`src/rtl/rv_egress_fifo.sv`:
```
// rv_egress_fifo: transmit-side end of a ready/valid channel.
// Words arrive on a push port that has no handshake and leave through a
// valid/ready egress port. The egress head is held steady until it is
// accepted. Pushes that arrive while the FIFO is full are dropped.
// Optional feature macro: RV_EGRESS_DROP_CNT_EN enables the saturating
// dropped-push counter on drop_cnt. Without the macro, drop_cnt is tied to 0.
module rv_egress_fifo #(
    parameter int DATA_W = 8,
    parameter int DEPTH  = 4,
    parameter int CNT_W  = 16
) (
    input  logic                       clk,
    input  logic                       rst,
    input  logic                       wr_en,
    input  logic [DATA_W-1:0]          wr_data,
    output logic                       full,
    output logic [$clog2(DEPTH+1)-1:0] level,
    output logic                       egress_valid,
    input  logic                       egress_ready,
    output logic [DATA_W-1:0]          egress_data,
    output logic [CNT_W-1:0]           drop_cnt
);

    localparam int PTR_W = $clog2(DEPTH);
    localparam int LVL_W = $clog2(DEPTH+1);

    logic [DATA_W-1:0] mem [DEPTH];
    logic [PTR_W-1:0]  rd_ptr;
    logic [PTR_W-1:0]  wr_ptr;
    logic [LVL_W-1:0]  level_next;
    logic              push;
    logic              pop;

    // Push is judged against the registered full flag, so a pop in the same
    // cycle never makes room for that push. Pop is a completed transfer.
    assign push = wr_en && !full;
    assign pop  = egress_valid && egress_ready;

    // The head is the word at the read pointer. Valid depends only on the
    // registered level, so it never follows egress_ready combinationally.
    assign egress_valid = (level != '0);
    assign egress_data  = mem[rd_ptr];

    // The occupancy change for this cycle. A simultaneous push and pop
    // cancel out, and the pushed word queues behind the head.
    always_comb begin
        level_next = level;
        case ({push, pop})
            2'b10:   level_next = level + LVL_W'(1);
            2'b01:   level_next = level - LVL_W'(1);
            default: level_next = level;
        endcase
    end

    // Pointers, level and registered full flag. The pointers wrap silently.
    // Full and empty are derived from level, not from pointer comparison.
    always_ff @(posedge clk) begin
        if (rst) begin
            rd_ptr <= '0;
            wr_ptr <= '0;
            level  <= '0;
            full   <= 1'b0;
        end else begin
            if (push) begin
                wr_ptr <= wr_ptr + PTR_W'(1);
            end
            if (pop) begin
                rd_ptr <= rd_ptr + PTR_W'(1);
            end
            level <= level_next;
            full  <= (level_next == LVL_W'(DEPTH));
        end
    end

    // The storage array has no reset. Its words are don't-care until the
    // level marks them as valid.
    always_ff @(posedge clk) begin
        if (!rst && push) begin
            mem[wr_ptr] <= wr_data;
        end
    end

`ifdef RV_EGRESS_DROP_CNT_EN
    // Counts every cycle that presents a push while the FIFO is full.
    // The counter saturates at its maximum value and only rst clears it.
    always_ff @(posedge clk) begin
        if (rst) begin
            drop_cnt <= '0;
        end else if (wr_en && full && (drop_cnt != {CNT_W{1'b1}})) begin
            drop_cnt <= drop_cnt + CNT_W'(1);
        end
    end
`else
    assign drop_cnt = '0;
`endif

endmodule

```
`config.mk`:
```
export PLATFORM = ihp-sg13g2
export DESIGN_NAME = rv_egress_fifo
export DESIGN_NICKNAME = d
export VERILOG_FILES = /design/src/rtl/rv_egress_fifo.sv
export SDC_FILE = /design/constraint.sdc
export NUM_CORES = 1
export LEC_CHECK = 0
export ABC_CLOCK_PERIOD_IN_PS = 1220
export BUFFER_PORTS_ARGS = -buffer_cell sg13g2_buf_2
export CAP_MARGIN = 0
export CORE_MARGIN = 25
export CORE_UTILIZATION = 25
export DETAILED_ROUTE_END_ITERATION = 8
export GPL_ROUTABILITY_DRIVEN = 0
export PLACE_DENSITY = 0.51
export SLEW_MARGIN = 20
export SYNTH_ARGS = -nofsm -noshare
export SYNTH_HDL_FRONTEND = slang
export SYNTH_SLANG_ARGS = --single-unit
```
`constraint.sdc`:
```
create_clock -name clk -period 1.22 [get_ports clk]
set_input_delay 0.061 -clock clk [delete_from_list [all_inputs] [get_ports clk]]
set_output_delay 0.061 -clock clk [all_outputs]
set_load 0.1 [all_outputs]
```
# Word-level counts from Yosys, hierarchy flattened
# Memory sizes are Yosys's and may differ from the RTL's. A register that Yosys moved wholly into a read port is not among the register bits.
# Cells that the tools add are included.
totals:
  ff_bits: 8
  mem_bits_rw: 32
  input_bits: 12
  out_inout_bits: 29
  word_cells: 23
  mem_count: 1
classes:
  add_sub_neg: 4
  n_eq_ne: 3
  n_mux: 5
  n_reduce_logical: 6
mem_list:
  columns: ["name", "depth", "width", "read_ports", "rd_clocked_by_memory_dff", "write_ports", "line", "source"]
  rows:
  - ["mem", 4, 8, 1, 1, 1, "27", "logic [DATA_W-1:0] mem [DEPTH];"]
ops:
  columns: ["op", "n"]
  rows:
  - ["3-bit case mux with 2 select lines", 1]
  - ["2-bit by 1-bit adder with 2-bit output, second input constant", 2]
  - ["2-bit 2-to-1 mux", 2]
  - ["3-bit by 1-bit adder with 3-bit output, second input constant", 1]
  - ["3-bit equality test, second input constant", 1]
  - ["1-bit logical AND", 3]
  - ["3-bit nonzero test", 1]
  - ["3-bit by 1-bit subtractor with 3-bit output, second input constant", 1]
  - ["2-bit by 1-bit equality test with 1-bit output, second input constant", 1]
  - ["2-bit equality test, second input constant", 1]
  - ["1-bit logical NOT", 2]
  - ["1-bit 2-to-1 mux", 2]

# Longest topological paths before layout
# Gate-level depths: netlist (run 1).
depth:
  ltp_word: 5
  ltp_mapped: 6
  ltp_nobuf: 4

# Worst setup path before layout (run 1)
# Ideal clock, no wire load.
synth_path:
  path_kind: "register -> register"
  startpoint: "register level[1]"
  endpoint: "register with a tool-made name"
  setup_ns: 0.125
  arrival_time_ns: 1.313
  t_required_ns: 1.095
  slack_ns: -0.218
  path_stages_with_launch: 5
  path_buffers: 0
  synth_period_minus_slack_ns: 1.438
  path_cell_list: "dfrbpq_1 or3_1 nand3_1 xor2_1 nor2_1"
synth_rtl:
  columns: ["element", "line", "source"]
  rows:
  - ["start, declared", "17", "output logic [$clog2(DEPTH+1)-1:0] level,"]
  - ["start signal, assigned", "70", "level <= level_next;"]

==> results of run 1 <==
[stage by stage]
stage / total power [mW] / area [um2] / worst slack (ps) / utilization, %
6_report: 3.87 / 4290 / 122 / 30.8
5_1_grt: 4.06 / 4290 / 45.3 / 30.8
4_1_cts: 3.92 / 4290 / 21.1 / 30.7
3_5_place_dp: 3.28 / 4100 / 173 / 29.4
3_3_place_gp: 3.28 / 4100 / 225 / 29.4
2_1_floorplan: 3.14 / 4000 / 5.79 / -
[layer usage]
| layer | global-route usage (%) | up-vias |
|---|---|---|
| Metal1 | - | 664 |
| Metal3 | 5.80 | 13 |
| Metal4 | 0 | 0 |
| Metal2 | 6.65 | 515 |
| Metal5 | 0 | - |
[placed cells by master, fill, tap and decap left out, types with 2 or more instances in the layout]
| cell | instances |
|---|---|
| tiehi | 42 |
| dfrbpq_1 | 38 |
| mux2_1 | 32 |
| buf_2 | 27 |
| tielo | 16 |
| nor2_1 | 10 |
| buf_4 | 10 |
| inv_1 | 9 |
| mux4_1 | 8 |
| nand2b_1 | 4 |
| nand3_1 | 4 |
| xnor2_1 | 4 |
| buf_1 | 4 |
| dfrbpq_2 | 4 |
| a21oi_1 | 3 |
| nor4_1 | 3 |
| o21ai_1 | 2 |
| nand2_1 | 2 |
| xor2_1 | 2 |
| nor4_2 | 2 |
[layout make-up]
class	count	area (um2)
tie	58	421
clock inverter	6	32.7
timing repair buffer	32	298
inverter	3	16.3
multi-input combinational	82	1320
fill	918	9650
clock buffer	10	138
sequential	42	2060
[power groups by stage]
stage                     Combinational [mW]  Sequential (mW)  Clock, mW
after floorplan                        0.731             2.41          0
after CTS                              0.853             2.41      0.656
after detailed placement               0.846             2.44          0
after global routing                   0.903             2.44      0.719
final                                  0.847             2.41      0.617
after global placement                 0.842             2.44          0
[cells by family after synthesis]
kind of cell	count (synthesis)	synth area share (%)
DFF	42	57.4
muxes	40	24.7
and+or+nand+nor	30	8.20
buffers and inverters	25	5.27
AOI/OAI and AO/OA	6	1.57
xor gates and xnor gates	6	2.43
other	2	0.405
[worst max-delay path by stage]
stage,from,endpoint,cells after the start
global route,flip-flop,egress_data[1],3
finish,flip-flop,egress_data[3],3
detailed placement,full$_SDFF_PP0_,mem[1][6]$_DFFE_PP_,5
CTS,flip-flop,egress_data[1],3
floorplan,full$_SDFF_PP0_,mem[0][0]$_DFFE_PP_,4
global placement,full$_SDFF_PP0_,mem[1][0]$_DFFE_PP_,5
[registers in the layout, summed over array words and instances, names as in the netlist, named ones only]
signal,flops
level,3
full,1
rd_ptr,2
mem,32
wr_ptr,2
[repair_timing]
item | CTS | global route
hold endpoints to repair | 1 | 0
setup endpoints to repair | 0 | 8
hold buffers | 1 | 0
gates resized for setup | 0 | 1
==> reports/qor.txt, run 1 <==
Vias = 1192
Setup crit start kind = flip-flop
Slew margin rel. = 89.3%
Period utilisation layout = 90.0%
Clock skew = 2.72 ps
Critical R2R Launch = full$_SDFF_PP0_
DP Wirelength = 4.48 mm
Crit-path max FO = 8
WHS Endpoint = mem[3][1]$_DFFE_PP_
Synth warn = 1
R2R setup slack = 180 ps
CP Class = flip-flop to primary output
Net Switching = 976 uW
Cell taking the most area after synthesis = dfrbpq_1
Worst Path Arrival = 1040 ps
Gr usage total = 3.10%
Clock group share of total power = 15.9%
Chip width = 170 um
Worst-margin pin slew = 269 ps
Antenna viol nets, final = 0
Seq/Total Area, Yosys = 57.4%
Post-CTS Setup Bufs = 0
Most frequent cell after synthesis = dfrbpq_1
DR pass1 iterations = 4
Core Region = 13900 um2
Antenna violations before repair = 0
Post-Route WL = 6.06 mm
WP buf/inv = 2
Unique masters post-synth = 25
Skew-Pair Late Insertion Delay = 230 ps
First-pass GRT wire length = 9.36 mm
Final Critical Period = 1100 ps
IO Count = 41
Remaining routing DRC violations = 0
Switching share of power = 25.2%
H-tree Lvls = 3
Cells after Synth = 151
Slew Limit Fails = 0
Primary FF master, synth = dfrbpq_1
Initial core utilization = 25.7%
Syn Std Cell Area = 3580 um2
Syn Area/Cell = 23.7 um2
Metal3 Wirelength = 3.12 mm
Via density = 5.12
Placed cells = 216
Initial DRC count = 29
Seq cells post-synth = 42
Synth-to-Final Area Change = 19.8%
RSZ-0062 raised after global routing = no
Reg2reg end = mem[1][3]$_DFFE_PP_
CTS Buf Count = 9
Hold Path Cell Cnt = 2
Top cells by count, synth = 42 x dfrbpq_1, 32 x mux2_1, 18 x buf_1, 10 x nor2_1, 8 x mux4_1
Peak Freq = 911 MHz
Peak VDD IR = 7.08 mV
Die area = 28800 um2
# clock sinks = 42
CP endpoint kind = primary output
Pwr Density = 902 nW/um2
Clk pin slew, worst setup/hold paths = 50 ps
Final antenna diode count = 0
Hold Slack = 44.1 ps
Max clock buf depth = 2
Max Cap Viol = 0
FP Rows = 31
Vias in the first global route = 1357
Setup Viol. Count Final = 0
# port buffers = 24
Critical Path Max Stage Delay = 270 ps
Total negative slack = 0 ps
Top routing layer in use = Metal4
CP top delay family = buffers and inverters
Status = complete, no violations
Final Non-Filler Cells = 233
Max-fanout violation count = 0
Largest cells by area after synthesis = dfrbpq_1 57%, mux2_1 16%, mux4_1 8.5%
Root buf cell = buf_4
Metal4 WL post-DR = 65 um
Logic pwr share = 21.9%
Remaining Overflow, GRT = 0
Int Pwr = 2.90 mW
Worst-path cell with the longest stage delay = mux4_1
Chip Height = 170 um
CTS tree = done
Flop pwr share = 62.2%
Nets = 240
DR WL/cell = 26.0 um
Worst Path Required = 1160 ps
Synth top area share = 57.4%
Hold Vio Cnt, Final = 0
Share of cells above drive strength 1 = 18.9%
Class of the tightest hold or removal check = input pin to flip-flop
Reg2Reg Depth = 5
Well Taps = 0
HP Start = wr_data[1]
Worst path cell trace = buf_4 > mux4_1 > buf_2
Largest net degree at the start of global routing = 9
Routed Metal2 length = 2.88 mm
Leakage power = 620 nW
(Power assumes the default switching activity.)
==> run 2: changes to the inputs <==
--- a/config.mk
+++ b/config.mk
@@ -9,10 +9,11 @@
 export BUFFER_PORTS_ARGS = -buffer_cell sg13g2_buf_2
 export CAP_MARGIN = 0
 export CORE_MARGIN = 25
-export CORE_UTILIZATION = 25
+export CORE_UTILIZATION = 50
 export DETAILED_ROUTE_END_ITERATION = 8
 export GPL_ROUTABILITY_DRIVEN = 0
-export PLACE_DENSITY = 0.51
+export PLACE_DENSITY = 0.84
+export REMOVE_ABC_BUFFERS = 1
 export SLEW_MARGIN = 20
 export SYNTH_ARGS = -nofsm -noshare
 export SYNTH_HDL_FRONTEND = slang
==> reports/qor.txt, run 2 (synthesis results as in run 1) <==
Remaining routing DRC violations = 0
Core Region = 6990 um2
# port buffers = 24
Initial core utilization = 51.3%
Class of the tightest hold or removal check = input pin to flip-flop
Setup Viol. Count Final = 0
Biggest register = mem
CP endpoint kind = primary output
Chip Height = 135 um
Commonest non-fill, non-tap cells in the layout = 42 x tiehi, 41 x dfrbpq_1, 32 x mux2_1
Well Taps = 0
Leakage power = 191 nW
Max Cap Viol = 0
First-pass GRT wire length = 8.42 mm
Hold Slack = 40.4 ps
DR WL/cell = 24.3 um
Worst Path Arrival = 1030 ps
Crit-path max FO = 5
Worst Path Required = 1160 ps
CP Class = flip-flop to primary output
Final Cell Area = 4300 um2
Hold Vio Cnt, Final = 0
Largest net degree at the start of global routing = 9
Final Critical Period = 1090 ps
Antenna viol nets, final = 0
Nets = 242
IO Count = 41
Synth-to-Final Area Change = 19.9%
Initial DRC count = 67
DP Wirelength = 4.45 mm
Max reg flops = 32
RSZ-0062 raised after global routing = no
Critical R2R Launch = full$_SDFF_PP0_
Die area = 18100 um2
Total negative slack = 0 ps
Max clock buf depth = 2
Post-Route WL = 5.68 mm
Filler cell count = 345
Final antenna diode count = 0
Max-fanout violation count = 0
Biggest regs = mem: 32 flops, level: 3 flops
HP Start = wr_data[2]
R2R setup slack = 160 ps
Vias = 1174
Period utilisation layout = 89.2%
Via density = 5.02
Skew-Pair Late Insertion Delay = 230 ps
Commonest non-fill, non-tap cell in the layout = tiehi
Worst-margin pin slew = 283 ps
CTS Buf Count = 9
Status = complete, no violations
Antenna violations before repair = 0
H-tree Lvls = 3
Clock skew = 4.75 ps
FP Rows = 22
Clk pin slew, worst setup/hold paths = 50 ps
Slew margin rel. = 88.7%
Slew Limit Fails = 0
Chip width = 135 um
Setup crit start kind = flip-flop
# clock sinks = 42
Peak Freq = 919 MHz
DP Area = 4120 um2
Vias in the first global route = 1228
DR pass1 iterations = 4
Peak VDD IR = 4.34 mV
CTS tree = done
Post-CTS Setup Bufs = 0
Gr usage total = 4.42%
Share of cells above drive strength 1 = 15.8%
Remaining Overflow, GRT = 0
Pwr Density = 896 nW/um2
Root buf cell = buf_4
[run 2: changes by cell type in the layout (fill, tap and decap cells not counted)]
cell      change
dfrbpq_2      -3
buf_1         +4
buf_2         -3
or3_1         +1
buf_8         +1
dfrbpq_1      +3
buf_4         -1
or3_2         -1
[run 2: final timing paths]
check	endpoint	cells after the start
setup / recovery	egress_data[2]	3
setup reg to reg	mem[3][7]$_DFFE_PP_	5
hold / removal	mem[1][2]$_DFFE_PP_	2
hold reg to reg	mem[2][1]$_DFFE_PP_	1
[run 2: worst max-delay path, stage by stage (launching register included)]
cell,delay [ps]
dfrbpq_2,250
buf_8,120
mux4_1,230
buf_2,200
[run 2: area by class of cell]
| class | instances | area [um2] | area share (%) |
|---|---|---|---|
| sequential | 42 | 2060 | 47.9 |
| multi-input combinational | 82 | 1320 | 30.8 |
| tie | 58 | 421 | 9.79 |
| timing repair buffer | 34 | 316 | 7.34 |
| clock buffer | 9 | 131 | 3.04 |
| clock inverter | 6 | 32.7 | 0.760 |
| inverter | 3 | 16.3 | 0.380 |
[run 2: timing repair]
action,CTS,global route
endpoints found under the setup margin,0,5
gates resized for setup,0,1
hold endpoints to repair,1,0
hold buffers,1,0
[run 2: where the power goes]
part	internal [mW]	switching, mW	total (mW)
clock network	0.285	0.306	0.592
logic	0.308	0.534	0.842
registers	2.30	0.122	2.42
[run 2: per-layer routing]
layer / vias to the layer above / wire, um / part of all wire [%] / global-route usage, %
Metal1: 663 / - / - / -
Metal2: 492 / 3230 / 57 / 11.4
Metal3: 19 / 2420 / 43 / 6.79
Metal4: 0 / 36 / 0.63 / 0
Metal5: - / 0 / 0 / 0
[run 2: through the flow]
| stage | util (%) | power, mW | setup WS (ps) | std cells |
|---|---|---|---|---|
| finish | 61.5 | 3.85 | 132 | 234 |
| global route | 61.5 | 4.00 | 71.0 | 234 |
| CTS | 61.5 | 3.89 | 36.1 | 234 |
| detailed placement | 58.9 | 3.29 | 173 | 218 |
| global placement | 58.9 | 3.27 | 232 | 218 |
| floorplan | - | 3.12 | -218 | 185 |
==> run 3: changes to the inputs <==
--- a/config.mk
+++ b/config.mk
@@ -5,7 +5,7 @@
 export SDC_FILE = /design/constraint.sdc
 export NUM_CORES = 1
 export LEC_CHECK = 0
-export ABC_CLOCK_PERIOD_IN_PS = 1220
+export ABC_CLOCK_PERIOD_IN_PS = 1200
 export BUFFER_PORTS_ARGS = -buffer_cell sg13g2_buf_2
 export CAP_MARGIN = 0
 export CORE_MARGIN = 25
==> constraint.sdc (replaced) <==
create_clock -name clk -period 1.2 [get_ports clk]
set_input_delay 0.06 -clock clk [delete_from_list [all_inputs] [get_ports clk]]
set_output_delay 0.06 -clock clk [all_outputs]
set_load 0.1 [all_outputs]
==> reports/qor.txt, run 3 (synthesis results as in run 1) <==
Core Region = 6990 um2
Well Taps = 0
CP endpoint kind = primary output
Clock skew = 4.75 ps
Gr usage total = 4.65%
Largest net degree at the start of global routing = 9
FP Rows = 22
Net Switching = 993 uW
DP Area = 4120 um2
Nets = 242
# clock sinks = 42
Share of cells above drive strength 1 = 15.8%
Clk pin slew, worst setup/hold paths = 50 ps
Pwr Density = 914 nW/um2
Worst-margin pin slew = 265 ps
DR pass1 iterations = 4
Final antenna diode count = 0
Hold Vio Cnt, Final = 0
Setup crit start kind = flip-flop
Clock group share of total power = 15.5%
Antenna violations before repair = 0
Filler cell count = 353
Max-fanout violation count = 0
Die area = 18100 um2
Via density = 5.01
Int Pwr = 2.94 mW
Peak VDD IR = 5.95 mV
Peak Freq = 914 MHz
Antenna viol nets, final = 0
Total Power = 3.93 mW
Max reg flops = 32
Logic pwr share = 21.9%
Leakage power = 188 nW
Setup Viol. Count Final = 0
CTS tree = done
DP Wirelength = 4.58 mm
Class of the tightest hold or removal check = input pin to flip-flop
Reg2reg end = mem[3][5]$_DFFE_PP_
Synth-to-Final Area Change = 19.9%
H-tree Lvls = 3
Slew margin rel. = 89.4%
Worst Path Arrival = 1030 ps
Switching share of power = 25.3%
First-pass GRT wire length = 8.90 mm
Remaining Overflow, GRT = 0
CP Class = flip-flop to primary output
Skew-Pair Late Insertion Delay = 230 ps
Worst setup margin = 106 ps
Biggest register = mem
CTS Buf Count = 9
Initial DRC count = 84
Slew Limit Fails = 0
Crit-path max FO = 5
IO Count = 41
Reg2Reg Depth = 5
# port buffers = 24
Worst slack at placement = 164 ps
Setup crit end = egress_data[2]
Post-Route WL = 5.85 mm
Vias = 1172
Max Cap Viol = 0
R2R setup slack = 150 ps
Period utilisation layout = 91.2%
Final Cell Area = 4300 um2
Chip width = 135 um
Max clock buf depth = 2
Hold Slack = 38.3 ps
Worst Path Required = 1140 ps
Commonest non-fill, non-tap cells in the layout = 42 x tiehi, 41 x dfrbpq_1, 32 x mux2_1
Commonest non-fill, non-tap cell in the layout = tiehi
Root buf cell = buf_4
Critical R2R Launch = full$_SDFF_PP0_
Hold Path Cell Cnt = 2
DR WL/cell = 25.0 um
Remaining routing DRC violations = 0
Initial core utilization = 51.3%
RSZ-0062 raised after global routing = no
Vias in the first global route = 1275
Chip Height = 135 um
Flop pwr share = 62.6%
Status = complete, no violations
Biggest regs = mem: 32 flops, level: 3 flops
Final Critical Period = 1090 ps
run 3: cell counts in the layout (fill, tap and decap cells not counted):
No cell type changed its count.
run 3: worst min path at each step:
stage	start	to
final	wr_data[2]	mem[1][2]$_DFFE_PP_
after global routing	wr_data[2]	mem[2][2]$_DFFE_PP_
after CTS	wr_data[2]	mem[1][2]$_DFFE_PP_
after detailed placement	rst	wr_ptr[1]$_SDFFE_PP0P_
after global placement	rst	wr_ptr[1]$_SDFFE_PP0P_
after floorplan	rst	full$_SDFF_PP0_
run 3: power by group through the flow:
stage                     Combinational (mW)  Sequential [mW]  Clock, mW
after floorplan                        0.716             2.45          0
after global placement                 0.846             2.48          0
after detailed placement               0.859             2.49          0
after CTS                              0.866             2.47      0.628
after global routing                   0.910             2.49      0.687
final                                  0.861             2.46      0.607
run 3: repair_timing:
action | in CTS | in global routing
resized for setup | 0 | 1
endpoints found under the hold margin | 1 | 0
setup endpoints to repair | 0 | 5
hold buffers | 1 | 0
setup buffers | 0 | 0
run 3: final cells by class:
class | instances | area, um2 | area share, %
clock inverter | 6 | 32.7 | 0.760
sequential | 42 | 2060 | 47.9
inverter | 3 | 16.3 | 0.380
tie | 58 | 421 | 9.79
multi-input combinational | 82 | 1320 | 30.8
timing repair buffer | 34 | 316 | 7.34
clock buffer | 9 | 131 | 3.04
run 3: per-stage QoR:
| step | setup TNS, ps | instances | utilization (%) |
|---|---|---|---|
| after floorplan | -6260 | 185 | - |
| after global placement | 0 | 218 | 58.9 |
| after detailed placement | 0 | 218 | 58.9 |
| after CTS | 0 | 234 | 61.5 |
| after global routing | 0 | 234 | 61.5 |
| final | 0 | 234 | 61.5 |
run 3: worst max-delay path: stages (launching register included):
cell and delay [ps]:
dfrbpq_2 250, buf_8 120, mux4_1 230, buf_2 200
run 3: routing by layer:
metal	part of all wire (%)	wire length [um]	GRT usage [%]	up-vias
Metal1	-	-	-	664
Metal2	58	3420	12.1	500
Metal3	41	2410	7.13	8
Metal4	0.24	14	0	0
Metal5	0	0	0	-
